===== src/rtl/ks_data_path_gen_if.sv =====
// K&S shared types and the RAM-side bus of the data path.
// The package holds the decoder output type used by both the data path and the control unit.
package k_and_s_pkg;
    typedef enum logic [3:0] {
        I_NOP,
        I_LOAD,
        I_STORE,
        I_MOVE,
        I_ADD,
        I_SUB,
        I_AND,
        I_OR,
        I_BRANCH,
        I_BZERO,
        I_BNEG,
        I_BOV,
        I_BNOV,
        I_BNNEG,
        I_BNZERO,
        I_HALT
    } decoded_instruction_type;
endpackage

interface ks_data_path_gen_if #(
    parameter int unsigned DATA_W = 16,
    parameter int unsigned ADDR_W = 5
);
    logic [ADDR_W-1:0] ram_addr;
    logic [DATA_W-1:0] data_out;
    logic [DATA_W-1:0] data_in;

    modport master (output ram_addr, output data_out, input data_in);
    modport slave  (input ram_addr, input data_out, output data_in);
endinterface


===== src/rtl/ks_data_path_gen.sv =====
// K&S data path: IR, PC, 4-entry register file, ADD/SUB/AND/OR ALU, registered flags and decoder.
// Optional macro KS_R0_ZERO_EN hard-wires register 0 to zero.
module ks_data_path_gen
    import k_and_s_pkg::*;
#(
    parameter int unsigned DATA_W = 16,
    parameter int unsigned ADDR_W = 5,
    parameter int unsigned NREGS  = 4
) (
    input  logic                    clk,
    input  logic                    rst_n,
    input  logic                    branch,
    input  logic                    pc_enable,
    input  logic                    ir_enable,
    input  logic                    addr_sel,
    input  logic                    c_sel,
    input  logic [1:0]              operation,
    input  logic                    write_reg_enable,
    input  logic                    flags_reg_enable,
    output decoded_instruction_type decoded_instruction,
    output logic                    zero_op,
    output logic                    neg_op,
    output logic                    unsigned_overflow,
    output logic                    signed_overflow,
    ks_data_path_gen_if.master      ram
);

`ifdef KS_R0_ZERO_EN
    localparam bit R0_ZERO = 1'b1;
`else
    localparam bit R0_ZERO = 1'b0;
`endif

    localparam int unsigned MSB = DATA_W - 1;

    logic [ADDR_W-1:0] pc;
    logic [15:0]       ir;
    logic [DATA_W-1:0] regs [NREGS];

    logic [1:0]        a_addr, b_addr, c_addr;
    logic [ADDR_W-1:0] mem;
    logic [DATA_W-1:0] bus_a, bus_b, bus_c;

    logic [DATA_W:0]   sum, diff;
    logic [DATA_W-1:0] alu_r;
    logic              alu_z, alu_n, alu_u, alu_s;

    logic unused_ir_bit;
    assign unused_ir_bit = ir[7];

    assign mem = ir[ADDR_W-1:0];

    always_comb begin
        decoded_instruction = I_NOP;
        a_addr = '0;
        b_addr = '0;
        c_addr = '0;
        case (ir[15:8])
            8'h81: begin decoded_instruction = I_LOAD;  c_addr = ir[6:5]; end
            8'h82: begin decoded_instruction = I_STORE; a_addr = ir[6:5]; end
            8'h91: begin
                decoded_instruction = I_MOVE;
                c_addr = ir[3:2];
                a_addr = ir[1:0];
                b_addr = ir[1:0];
            end
            8'hA1, 8'hA2, 8'hA3, 8'hA4: begin
                case (ir[10:8])
                    3'd1:    decoded_instruction = I_ADD;
                    3'd2:    decoded_instruction = I_SUB;
                    3'd3:    decoded_instruction = I_AND;
                    default: decoded_instruction = I_OR;
                endcase
                c_addr = ir[5:4];
                a_addr = ir[3:2];
                b_addr = ir[1:0];
            end
            8'h01: decoded_instruction = I_BRANCH;
            8'h02: decoded_instruction = I_BZERO;
            8'h03: decoded_instruction = I_BNEG;
            8'h05: decoded_instruction = I_BOV;
            8'h06: decoded_instruction = I_BNOV;
            8'h0A: decoded_instruction = I_BNNEG;
            8'h0B: decoded_instruction = I_BNZERO;
            8'hFF: decoded_instruction = I_HALT;
            default: decoded_instruction = I_NOP;
        endcase
    end

    // Reads see the pre-edge contents, so a same-register write returns the old value.
    assign bus_a = (R0_ZERO && a_addr == 2'd0) ? '0 : regs[a_addr];
    assign bus_b = (R0_ZERO && b_addr == 2'd0) ? '0 : regs[b_addr];
    assign bus_c = c_sel ? alu_r : ram.data_in;

    assign ram.data_out = bus_a;
    assign ram.ram_addr = addr_sel ? mem : pc;

    always_comb begin
        sum   = {1'b0, bus_a} + {1'b0, bus_b};
        diff  = {1'b0, bus_a} - {1'b0, bus_b};
        alu_r = '0;
        alu_u = 1'b0;
        alu_s = 1'b0;
        case (operation)
            2'b00: begin
                alu_r = sum[DATA_W-1:0];
                alu_u = sum[DATA_W];
                alu_s = (bus_a[MSB] == bus_b[MSB]) && (alu_r[MSB] != bus_a[MSB]);
            end
            2'b01: alu_r = bus_a & bus_b;
            2'b10: alu_r = bus_a | bus_b;
            default: begin
                // The extra top bit of the widened difference is the borrow (a < b unsigned).
                alu_r = diff[DATA_W-1:0];
                alu_u = diff[DATA_W];
                alu_s = (bus_a[MSB] != bus_b[MSB]) && (alu_r[MSB] != bus_a[MSB]);
            end
        endcase
        alu_z = (alu_r == '0);
        alu_n = alu_r[MSB];
    end

    always_ff @(posedge clk) begin
        if (!rst_n) begin
            pc                <= '0;
            ir                <= '0;
            zero_op           <= 1'b0;
            neg_op            <= 1'b0;
            unsigned_overflow <= 1'b0;
            signed_overflow   <= 1'b0;
            for (int unsigned i = 0; i < NREGS; i++) begin
                regs[i] <= '0;
            end
        end else begin
            if (pc_enable) begin
                pc <= branch ? mem : pc + ADDR_W'(1);
            end
            if (ir_enable) begin
                ir <= ram.data_in[15:0];
            end
            if (write_reg_enable && !(R0_ZERO && c_addr == 2'd0)) begin
                regs[c_addr] <= bus_c;
            end
            if (flags_reg_enable) begin
                zero_op           <= alu_z;
                neg_op            <= alu_n;
                unsigned_overflow <= alu_u;
                signed_overflow   <= alu_s;
            end
        end
    end

endmodule


===== src/flat_wrapper.sv =====
// flat-port wrapper written by rule: the top's interface ports become plain ports
module ks_data_path_gen_flat import k_and_s_pkg::*;
#(
    parameter int unsigned DATA_W = 16,
    parameter int unsigned ADDR_W = 5,
    parameter int unsigned NREGS  = 4
)
  (clk, rst_n, branch, pc_enable, ir_enable, addr_sel, c_sel, operation, write_reg_enable, flags_reg_enable, decoded_instruction, zero_op, neg_op, unsigned_overflow, signed_overflow, ram_ram_addr, ram_data_out, ram_data_in);
  ks_data_path_gen_if #(.DATA_W(DATA_W), .ADDR_W(ADDR_W)) ram_i ();
  input  logic clk;
  input  logic rst_n;
  input  logic branch;
  input  logic pc_enable;
  input  logic ir_enable;
  input  logic addr_sel;
  input  logic c_sel;
  input  logic [1:0] operation;
  input  logic write_reg_enable;
  input  logic flags_reg_enable;
  output decoded_instruction_type decoded_instruction;
  output logic zero_op;
  output logic neg_op;
  output logic unsigned_overflow;
  output logic signed_overflow;
  output wire logic [$bits(ram_i.ram_addr)-1:0] ram_ram_addr;
  output wire logic [$bits(ram_i.data_out)-1:0] ram_data_out;
  input wire logic [$bits(ram_i.data_in)-1:0] ram_data_in;
  assign ram_ram_addr = ram_i.ram_addr;
  assign ram_data_out = ram_i.data_out;
  assign ram_i.data_in = ram_data_in;
  ks_data_path_gen #(.DATA_W(DATA_W), .ADDR_W(ADDR_W), .NREGS(NREGS)) u_core (.clk(clk), .rst_n(rst_n), .branch(branch), .pc_enable(pc_enable), .ir_enable(ir_enable), .addr_sel(addr_sel), .c_sel(c_sel), .operation(operation), .write_reg_enable(write_reg_enable), .flags_reg_enable(flags_reg_enable), .decoded_instruction(decoded_instruction), .zero_op(zero_op), .neg_op(neg_op), .unsigned_overflow(unsigned_overflow), .signed_overflow(signed_overflow), .ram(ram_i));
endmodule

===== config.mk =====
export PLATFORM = asap7
export DESIGN_NAME = ks_data_path_gen_flat
export DESIGN_NICKNAME = d
export VERILOG_FILES = /design/src/rtl/ks_data_path_gen_if.sv /design/src/rtl/ks_data_path_gen.sv /design/src/flat_wrapper.sv
export SDC_FILE = /design/constraint.sdc
export NUM_CORES = 1
export LEC_CHECK = 0
export BUFFER_PORTS_ARGS = -buffer_cell BUFx2_ASAP7_75t_R
export CORE_ASPECT_RATIO = 1.5
export CORE_MARGIN = 1
export CORE_UTILIZATION = 45
export CORNER = TC
export DETAILED_ROUTE_END_ITERATION = 7
export GPL_ROUTABILITY_DRIVEN = 1
export GPL_TIMING_DRIVEN = 0
export RECOVER_POWER = 100
export SLEW_MARGIN = 20
export SYNTH_ARGS = -nofsm -noshare
export SYNTH_HDL_FRONTEND = slang
export SYNTH_SLANG_ARGS = --single-unit

===== constraint.sdc =====
# times in ps, capacitances in fF
create_clock -name clk -period 1930 [get_ports clk]
set_clock_uncertainty 20 [all_clocks]
set_input_delay 289.5 -clock clk [delete_from_list [all_inputs] [get_ports clk]]
set_output_delay 289.5 -clock clk [all_outputs]
set_load 5 [all_outputs]

Word level (Yosys, flattened, before mapping)
Memory sizes are Yosys's and may differ from the RTL's.
Index checks and enable logic that the tools add are counted.
- add/subtract/negate cells: 3
- equality and inequality tests: 24
- mux-type cells: 18
- bitwise gates (word level): 2
- reductions and logical operators: 8
- operators with widths (operator ; number):
    $eq A8 B8 Y1 const B ; 8
    $pmux W16 S3 ; 1
    $pmux W4 S12 ; 1
    $mux W16 ; 2
    $pmux W2 S3 ; 3
    $add A16 B16 Y17 ; 1
    $sub A16 B16 Y17 ; 1
    $and A16 B16 Y16 ; 1
    $eq A8 B2 Y1 const B ; 2
    $eq A8 B3 Y1 const B ; 2
    $eq A8 B4 Y1 const B ; 2
    $logic_not A16 Y1 ; 1
    $or A16 B16 Y16 ; 1
    $reduce_or A16 Y1 ; 1
    $mux W5 ; 2
    $eq A8 B1 Y1 const B ; 1
    $eq A3 B2 Y1 const B ; 2
    $add A5 B1 Y5 const B ; 1
    $mux W1 ; 5
    $reduce_or A5 Y1 ; 1
    $mux W2 ; 2
    $pmux W1 S2 ; 2
    $reduce_or A4 Y1 ; 1
    $eq A3 B1 Y1 const B ; 1
    other kinds (7) ; 10
- flip-flop bits (word level): 25
- RAM bits: 64
- input bits: 27
- logic and storage cells: 62
- memories kept: 1
- memory list (name ; depth ; bits a word ; rd ports ; clocked after Yosys merged registers in ; write ports ; RTL line ; source):
    u_core.regs ; 4 ; 16 ; 2 ; 0 ; 4 ; ks_data_path_gen.sv:38 ; logic [DATA_W-1:0] regs [NREGS];

Logic depth before layout (Yosys ltp)
Gate-level depths: netlist of run 1.
An unclocked memory read counts as a cell.
- depth after elaboration: 8
- depth in mapped cells: 22

Worst setup path before layout of run 1
OpenSTA, ideal clock, no wires.
- path kind: register to register
- start point: register u_core.ir[13]
- end point: register u_core.zero_op
- setup time: 20.3 ps
- arrival time: 682.1 ps
- data required time: 1889.7 ps
- path slack: 1207.6 ps
- stages on the path, launching flop included: 21
- cells stage by stage: DFFHQNx1 -> INVx1 -> OR4x2 -> OR5x1 -> BUFx6f -> AND2x4 -> BUFx4f -> AO221x1 -> AND2x2 -> FAx1 -> INVx1 -> AO31x2 -> AO33x2 -> OR5x1 -> AND3x1 -> OA21x2 -> XNOR2x2 -> AOI221x1 -> AND5x1 -> AND5x1 -> AO32x2
- word-level cells in the longest chain between the ends: 7
- elaborated cells between the ends (all ways): 17
- classes of those cells: add/sub: 2; eq/ne: 6; mux: 3; bitwise: 2; reduce/logical: 3; memory: 1
- RTL lines (item ; RTL line ; source):
    from (decl) ; ks_data_path_gen.sv:37 ; logic [15:0] ir;
    from (signal assigned) ; ks_data_path_gen.sv:139 ; ir <= ram.data_in[15:0];
    $eq A8 B8 Y1 ; ks_data_path_gen.sv:58 ; case (ir[15:8])
    $reduce_or A4 Y1 / $reduce_or A5 Y1 (equally long branches) ; - ;
    $pmux W2 S3 / $mux W2 (equally long branches) ; ks_data_path_gen.sv:58 ;
    $mem_v2 Z4 W16 * ; - ;
    $sub A16 B16 Y17 (tied with other cells) ; ks_data_path_gen.sv:100 ; diff = {1'b0, bus_a} - {1'b0, bus_b};
    $pmux W16 S3 * ; ks_data_path_gen.sv:104 ; case (operation)
    $logic_not A16 Y1 * ; ks_data_path_gen.sv:119 ; alu_z = (alu_r == '0);
    to (signal assigned) ; ks_data_path_gen.sv:145 ; zero_op <= alu_z;
    to (decl) ; ks_data_path_gen.sv:21 ; output logic zero_op,
Every way passes the cells marked *; elsewhere a longest branch is shown, timed or not.
A chain may end at the register's enable or synchronous reset.

Worst setup path in the final report of run 1
- start point: register u_core.ir[13]
- end point: output port ram_data_out[13]
- word-level cells in the longest chain between the ends: 4
- elaborated cells between the ends (all ways): 9
- classes of those cells: eq/ne: 6; mux: 1; reduce/logical: 1; memory: 1
- RTL lines (item ; RTL line ; source):
    $eq A8 B8 Y1 ; ks_data_path_gen.sv:58 ;
    $reduce_or A4 Y1 ; ks_data_path_gen.sv:58 ;
    $pmux W2 S3 * ; ks_data_path_gen.sv:58 ;
    $mem_v2 Z4 W16 * ; - ;
    to (decl) ; flat_wrapper.sv:26 ; output wire logic [$bits(ram_i.data_out)-1:0] ram_data_out;
Marked as above.

==> results of run 1 <==
## stage by stage
stage                     util (%)  power, mW  cells  worst slack [ps]
final                         49.2      0.153   1262              1056
after global routing          49.2      0.157   1262              1044
after CTS                     49.4      0.153   1262              1096
after floorplan                  -      0.103   1046              1208
after global placement        48.4      0.112   1246              1126
after detailed placement      48.4      0.112   1246              1125
## metal layers
metal	routed length (um)	vias to the layer above
M7	0	-
M2	1200	5786
M4	210	78
M1	-	3935
M6	0	0
M3	1960	518
M5	145	0
## sequential cells by signal, indices dropped and copies added (netlist names)
signal / count
u_core.ir: 15
u_core.neg_op: 1
u_core.pc: 5
u_core.regs: 64
u_core.signed_overflow: 1
u_core.unsigned_overflow: 1
u_core.zero_op: 1
## power breakdown
group,leakage [nW],internal [mW],switching (mW)
clock network,3.25,0.0206,0.0224
registers,19.5,0.0561,0.00201
logic,110,0.0234,0.0283
total,132,0.100,0.0527
## cell usage in the layout (no fill, tap or decap), types with 8 or more instances in the layout
cell / n
AND2x2: 76
AND3x1: 40
AND4x1: 17
AO21x1: 84
AO221x1: 19
AO221x2: 8
AO22x1: 15
AO32x1: 11
AOI211x1: 9
AOI21x1: 15
AOI221x1: 10
BUFx2: 109
BUFx4: 9
DFFHQNx1: 88
INVx1: 83
MAJx2: 26
NAND2x1: 75
NAND3x1: 9
NOR2x1: 30
OA211x2: 30
OA21x2: 54
OAI21x1: 67
OR2x2: 21
OR3x1: 72
XNOR2x2: 27
## final timing paths
path	cells past startpoint	end	slack, ps	startpoint
max	10	ram_data_out[13]	1056	u_core.ir[13]
min	1	u_core.regs[3][5]	37	u_core.regs[3][5]
max reg2reg	21	u_core.zero_op	1083	u_core.ir[13]
min reg2reg	1	u_core.regs[3][5]	37	u_core.regs[3][5]
## cell type report
class                      count  area [sq um]
tap                          150          4.37
timing repair buffer          50          3.65
clock buffer                  11          1.79
inverter                      88          4.04
fill                        1557           139
multi-input combinational    797          88.0
buffer                        73          5.93
sequential                    88          25.7
clock inverter                 5         0.991
## kinds of logic after synthesis
logic type	share of synthesized area, %
AND/OR/NAND/NOR	27.6
AO/OA/AOI/OAI	36.2
buffers and inverters	8.30
flip-flops	20.7
XOR/XNOR	4.14
adder cells (fa/ha/maj)	3.08
## critical path, delay by kind of cell (launching register included)
kind,cells,cell delay [ps]
DFF,1,82
buffers and inverters,5,188
AOI/OAI and AO/OA,2,70
and+or+nand+nor,3,147
==> run metrics, run 1 <==
status=finished clean; Area after DPL=132 sq um; Final min period=874 ps; vias in the first global route=9179; ant diodes=0; GRT Total Usage=12.0%; Post-CTS Setup Inserts=0; DR iter-0 viols=234; GRT M2 Usage=23.4%; VDD IR max=0.749 mV; CP max-delay cell=DFFHQNx1; Syn Inst Count=1046; drt wl/cell=2.78 um; Cell variety after synth=54; slowest stage delay, CP=82 ps; worst-margin pin slew=88.4 ps; final global-route overflow total=0; TNS Setup=0 ps; core area=273 sq um; Resized Gates After CTS=0; post-DR vias/cell=8.18; Worst-path clk slew=32 ps; startpoint types=flop; Remaining DRCs=0; Most Frequent Cell on Critical Path=BUFx2; Die ar.=348 sq um; CP max FO=10; Post-synth ARST share=0%; cell area power density=1140 mW/mm^2; cell with the most instances after synthesis=DFFHQNx1; # rows=75; MaxCap Viol Count=0; CTS tree=built; Main synth FF type=DFFHQNx1; ratio of cells with drive above 1 in the final layout=39.2%; Min Hold Slack=37.0 ps; #FFs+latches synth=88; Post-Syn Area=124 sq um; crit path DAT=565 ps; H-tree lvl count=3; post-synthesis sequential area ratio=20.7%; first-pass GRT wire length=5180 um; CP cell instances=INVx1 > OR4x2 > OR5x1 > BUFx2 > NAND3x1 > BUFx2 > BUFx2 > AO221x1 > OAI21x1 > BUFx2; Final Instance Area=134 sq um; antenna-violating nets left=0; input/output buffers=50; starting density of the core=45.4%; CP required=1621 ps; Detail Placement HPWL=2960 um; routability cong.=0.630; Die Height=22.3 um; Mean Syn Cell Area=0.119 sq um; period utilization=45.3%; largest net degree at the start of global routing=18; Hold WC Path Type=reg2reg; post-synth top area share=20.7%; Commonest cells post-synth=DFFHQNx1 (88), AO21x1 (84), INVx1 (83); IO Pins=56; CTS buffer count=9; GRT busiest layer=M3; DIE WIDTH=15.6 um; Slew headroom=72.4%; vias=10317; Max Slew Vio Count=0; TritonCTS Sinks=88; TritonRoute pass-1 iters=4; clock tree buffer depth=2; RSZ-0062 raised after global routing=false; cts hold-fix bufs=0; Area Growth Syn to Fin=8.29%; post-synth top area cell=DFFHQNx1; P_leak=132 nW; critical path class=reg2out; Peak Freq=1140 MHz; Final nets=1136; Ys Warns=1; CP endpoint kind=output port; Finish-stage setup viols=0; Root Driver=BUFx4; Worst-Skew Late Latency=70 ps; WL final=3510 um; synth top area cells=DFFHQNx1 (21%), OAI21x1 (6.3%), AO21x1 (5.9%), AND2x2 (5.4%), NAND2x1 (5.3%); GRT M3 Usage=28.8%; final hold violations=0; GR Util M4=1.55%; synthesized net count=1075
Note: power is estimated with default switching activity, not from simulation.
==> run 2: changes to the inputs <==
--- a/config.mk
+++ b/config.mk
@@ -13,6 +13,7 @@
 export DETAILED_ROUTE_END_ITERATION = 7
 export GPL_ROUTABILITY_DRIVEN = 1
 export GPL_TIMING_DRIVEN = 0
+export PLACE_DENSITY = 0.66
 export RECOVER_POWER = 100
 export SLEW_MARGIN = 20
 export SYNTH_ARGS = -nofsm -noshare
==> constraint.sdc (replaced) <==
# times in ps, capacitances in fF
create_clock -name clk -period 704 [get_ports clk]
set_clock_uncertainty 20 [all_clocks]
set_input_delay 105.6 -clock clk [delete_from_list [all_inputs] [get_ports clk]]
set_output_delay 105.6 -clock clk [all_outputs]
set_load 5 [all_outputs]
==> run 2 against run 1 <==
Net effect: the run now ends with setup timing unresolved; combinational power increased to 2.9 times the previous value; sequential power grew to 2.7 times the previous value; critical path depth up 11; register-to-register slack lost 1100 ps; worst setup slack worse by 1100 ps; clock power increased to 2.9 times the previous value; power rose to 2.8 times the previous value; highest routed layer unchanged.
==> run metrics, run 2 (synthesis results as in run 1) <==
status=finished, violations left; failing checks=setup timing; MaxCap Viol Count=0; largest net degree at the start of global routing=16; Setup crit start=u_core.ir[14]; GRT Total Usage=11.9%; WL final=3450 um; Die Height=22.3 um; GR Util M4=1.92%; H-tree lvl count=3; Area Growth Syn to Fin=12.1%; most common cell after layout, fill and taps aside=BUFx2; Final min period=729 ps; Final Instance Area=139 sq um; RSZ-0062 raised after global routing=true; Remaining DRCs=0; DIE WIDTH=15.6 um; Biggest register=u_core.regs; GRT M3 Usage=29.1%; VDD IR max=1.38 mV; Finish-stage setup viols=10; startpoint types=flop; drt wl/cell=2.65 um; Detail Placement HPWL=2870 um; Hold WC Path Type=reg2reg; clock tree buffer depth=2; TritonCTS Sinks=88; antenna-violating nets left=0; crit path DAT=766 ps; Final nets=1174; routability cong.=0.598; setup slack after layout=-24.6 ps; final hold violations=0; Area after DPL=132 sq um; Max Slew Vio Count=0; Final Util=50.9%; DR iter-0 viols=259; Largest regs=u_core.regs (64), u_core.ir (15), u_core.pc (5); core area=273 sq um; # rows=75; ant diodes=0; Hold Startpoint=u_core.regs[3][5]; CP max FO=6; TritonRoute pass-1 iters=5; Die ar.=348 sq um; CP endpoint kind=flop; GRT busiest layer=M3; worst-margin pin slew=93.0 ps; period utilization=103%; GRT M2 Usage=22.6%; most frequent cells in the layout=BUFx2 (101), DFFHQNx1 (87), AO21x1 (84); max reg flops=64; Slew headroom=70.9%; CTS tree=built; Peak Freq=1370 MHz; CTS buffer count=9; vias in the first global route=9326; IO Pins=56; CP required=741 ps; Worst-Skew Late Latency=68 ps; input/output buffers=50; post-DR vias/cell=7.97; critical path class=reg2reg; first-pass GRT wire length=5160 um; cell area power density=3100 mW/mm^2; Root Driver=BUFx4; vias=10361; cts hold-fix bufs=0; final global-route overflow total=0; worst r2r src=u_core.ir[14]; Worst-path clk slew=28 ps; ratio of cells with drive above 1 in the final layout=42.6%; starting density of the core=45.4%; P_leak=144 nW
[run 2: cell types whose count changed in the layout (fill, tap and decap cells not counted), moves of 3 or more]
cell,delta
AND3x1,-3
BUFx2,-8
BUFx3,+35
BUFx4f,+3
BUFx6f,+8
NAND2x1,-3
NAND2x2,+3
OR3x1,-3
OR3x2,+3
[run 2: where the power goes]
group / internal [mW] / total [mW] / switching (mW)
Sequential: 0.154 / 0.160 / 0.00551
Clock: 0.0677 / 0.123 / 0.0551
Combinational: 0.0698 / 0.149 / 0.0789
[run 2: per-stage QoR]
stage,worst slack (ps),setup TNS (ps),power [mW],std cells,hold slack [ps]
6_report,-24.6,-106,0.431,1300,36.7
5_1_grt,-40.4,-310,0.442,1300,37.8
4_1_cts,-32.8,-156,0.428,1282,36.2
3_5_place_dp,-76.1,-570,0.307,1246,36.9
3_3_place_gp,-76.0,-558,0.306,1246,36.1
2_1_floorplan,-0.327,-0.327,0.284,1046,32.6
[run 2: final cells by class]
class	instances	area, sq um
tap	150	4.37
fill	1559	134
sequential	88	25.7
timing repair buffer	90	7.22
buffer	71	6.50
multi-input combinational	797	88.8
clock inverter	2	0.233
inverter	88	4.05
clock buffer	14	2.32
[run 2: path summary, 6_finish.rpt]
| check | to | slack [ps] | depth (start not counted) |
|---|---|---|---|
| worst max register to register | u_core.zero_op | -25 | 21 |
| worst min-delay path | u_core.regs[3][5] | 37 | 1 |
| worst max-delay path | u_core.zero_op | -25 | 21 |
| worst min register to register | u_core.regs[3][5] | 37 | 1 |
[run 2: repair_timing]
item                       in CTS  in global routing
setup buffers                  21                 19
setup endpoints to repair      20                 22
resized for setup              13                 12
pin swaps                      21                 19
[run 2: per-layer routing]
metal,up-vias,wire length (um)
M1,4009,-
M2,5768,1110
M3,518,2010
M4,66,249
M5,0,84
M6,0,0
M7,-,0
[run 2: worst max-delay path, stage by stage (launching register included)]
cell      delay, ps
DFFHQNx1         71
NAND2x1          17
OR4x2            50
OR5x1            50
BUFx6f           23
AND2x4           22
BUFx6f           20
AO221x2          37
AND2x4           24
BUFx3            19
FAx1             26
INVx1            16
AO31x2           22
AO32x1           34
AO211x2          30
AND3x4           28
OA211x2          32
AO21x1           24
AOI221x1         30
AND5x1           48
AND5x1           40
AO32x2           29
==> run 3: changes to the inputs <==
--- a/config.mk
+++ b/config.mk
@@ -13,7 +13,6 @@
 export DETAILED_ROUTE_END_ITERATION = 7
 export GPL_ROUTABILITY_DRIVEN = 1
 export GPL_TIMING_DRIVEN = 0
-export PLACE_DENSITY = 0.66
 export RECOVER_POWER = 100
 export SLEW_MARGIN = 20
 export SYNTH_ARGS = -nofsm -noshare
==> constraint.sdc (replaced) <==
# times in ps, capacitances in fF
create_clock -name clk -period 761 [get_ports clk]
set_clock_uncertainty 20 [all_clocks]
set_input_delay 114.15 -clock clk [delete_from_list [all_inputs] [get_ports clk]]
set_output_delay 114.15 -clock clk [all_outputs]
set_load 5 [all_outputs]
==> run 3 against run 2 <==
Net effect: the flow now finishes without violations; die area stayed put; worst setup slack better by 26 ps; non-clock buffer count is 13 lower; sequential share of layout area is 0.20 points higher; routed wire length is 2.2% higher; clock-buffer cell count is 3 lower; maximum frequency is 4.1% lower; sequential power is 8% lower; cell area is 1.1% lower; global-route usage is 0.27 points higher; cell count is 1.0% lower.
==> run metrics, run 3 (synthesis results as in run 1) <==
post-place setup slack=-44.5 ps; Final min period=760 ps; post-DR vias/cell=8.00; CP required=799 ps; status=finished clean; first-pass GRT wire length=5220 um; Root Driver=BUFx4; WL final=3530 um; drt wl/cell=2.74 um; Die Height=22.3 um; Worst-Skew Late Latency=69 ps; final global-route overflow total=0; Finish-stage setup viols=0; CP cell instances=NAND2x1 > OR4x2 > OR5x1 > BUFx6f > AND3x4 > BUFx6f > AO221x1 > AND3x1 > FAx1 > INVx1 > AO31x2 > AO33x2 > OR5x1 > AND3x1 > OA21x2 > XNOR2x2 > AOI221x1 > AND5x1 > AND5x1 > AO32x2; Largest regs=u_core.regs (64), u_core.ir (15), u_core.pc (5); largest net degree at the start of global routing=18; fin cells=1287; Worst-path clk slew=31 ps; starting density of the core=45.4%; Hold WC Path Type=reg2reg; max reg flops=64; most frequent cells in the layout=BUFx2 (109), DFFHQNx1 (87), INVx1 (84), AO21x1 (84), AND2x2 (75); Final nets=1161; CP max-delay cell=DFFHQNx1; vias in the first global route=9263; slowest stage delay, CP=72 ps; Biggest register=u_core.regs; worst-margin pin slew=87.4 ps; Detail Placement HPWL=2960 um; TritonCTS Sinks=88; crit path DAT=797 ps; GRT Total Usage=12.1%; worst path buffer plus inverter count=3; Min Hold Slack=36.6 ps; setup slack after layout=1.47 ps; Die ar.=348 sq um; CP max FO=10; DR iter-0 viols=246; antenna-violating nets left=0; ant diodes=0; input/output buffers=50; # rows=75; Peak Freq=1320 MHz; CTS tree=built; cts hold-fix bufs=0; CP endpoint kind=flop; Area Growth Syn to Fin=10.9%; IO Pins=56; period utilization=99.8%; critical path class=reg2reg; cell area power density=2850 mW/mm^2; most common cell after layout, fill and taps aside=BUFx2; core area=273 sq um; startpoint types=flop; routability cong.=0.630; Fillers=1550; Placed Instances=1246; Max Slew Vio Count=0; Remaining DRCs=0; clock tree buffer depth=2; MaxCap Viol Count=0; CTS buffer count=9; P_leak=139 nW; Slew headroom=72.7%; H-tree lvl count=3; vias=10295; ratio of cells with drive above 1 in the final layout=41.4%; delay-heaviest family, CP=simple AND/OR/NAND/NOR gates; TNS Setup=0 ps; register area=25.7 sq um; area of the multi-input gates=88.6 sq um; Pwr Total=0.392 mW; TritonRoute pass-1 iters=4; DIE WIDTH=15.6 um; VDD IR max=1.89 mV; final hold violations=0
run 3: final cells by class:
type / instances / share of cell area (%)
repair buffers: 78 / 4.42
multi-input cells: 797 / 64.4
inverters: 88 / 2.92
well taps: 150 / 3.18
plain buffers: 70 / 4.43
clock buffers: 11 / 1.30
clock inverters: 5 / 0.720
flip-flops and latches: 88 / 18.6
run 3: per-layer routing:
metal / GRT usage (%) / wire, um
M7: 0 / 0
M2: 23.4 / 1220
M4: 1.55 / 186
M5: 3.77 / 139
M3: 29.1 / 1980
M6: 0 / 0
run 3: path summary, 6_finish.rpt:
check	from	end	slack, ps	depth (start not counted)
worst max-delay path	u_core.ir[14]	u_core.zero_op	1	20
worst min-delay path	u_core.regs[3][5]	u_core.regs[3][5]	37	1
worst max register to register	u_core.ir[14]	u_core.zero_op	1	20
worst min register to register	u_core.regs[3][5]	u_core.regs[3][5]	37	1
run 3: repair_timing:
item                                    CTS  global route
setup buffers                            18            10
endpoints found under the setup margin    4             1
pin swaps                                 9            13
resized for setup                        11            10
cloned                                    0             0
run 3: power breakdown:
part           switching [mW]  internal, mW
sequential            0.00486         0.142
clock                  0.0565        0.0523
combinational          0.0733        0.0627
run 3: stage by stage:
step / cell area, sq um / utilization, %
2_1_floorplan: 124 / -
3_3_place_gp: 132 / 48.4
3_5_place_dp: 132 / 48.4
4_1_cts: 137 / 50.1
5_1_grt: 138 / 50.4
6_report: 138 / 50.4
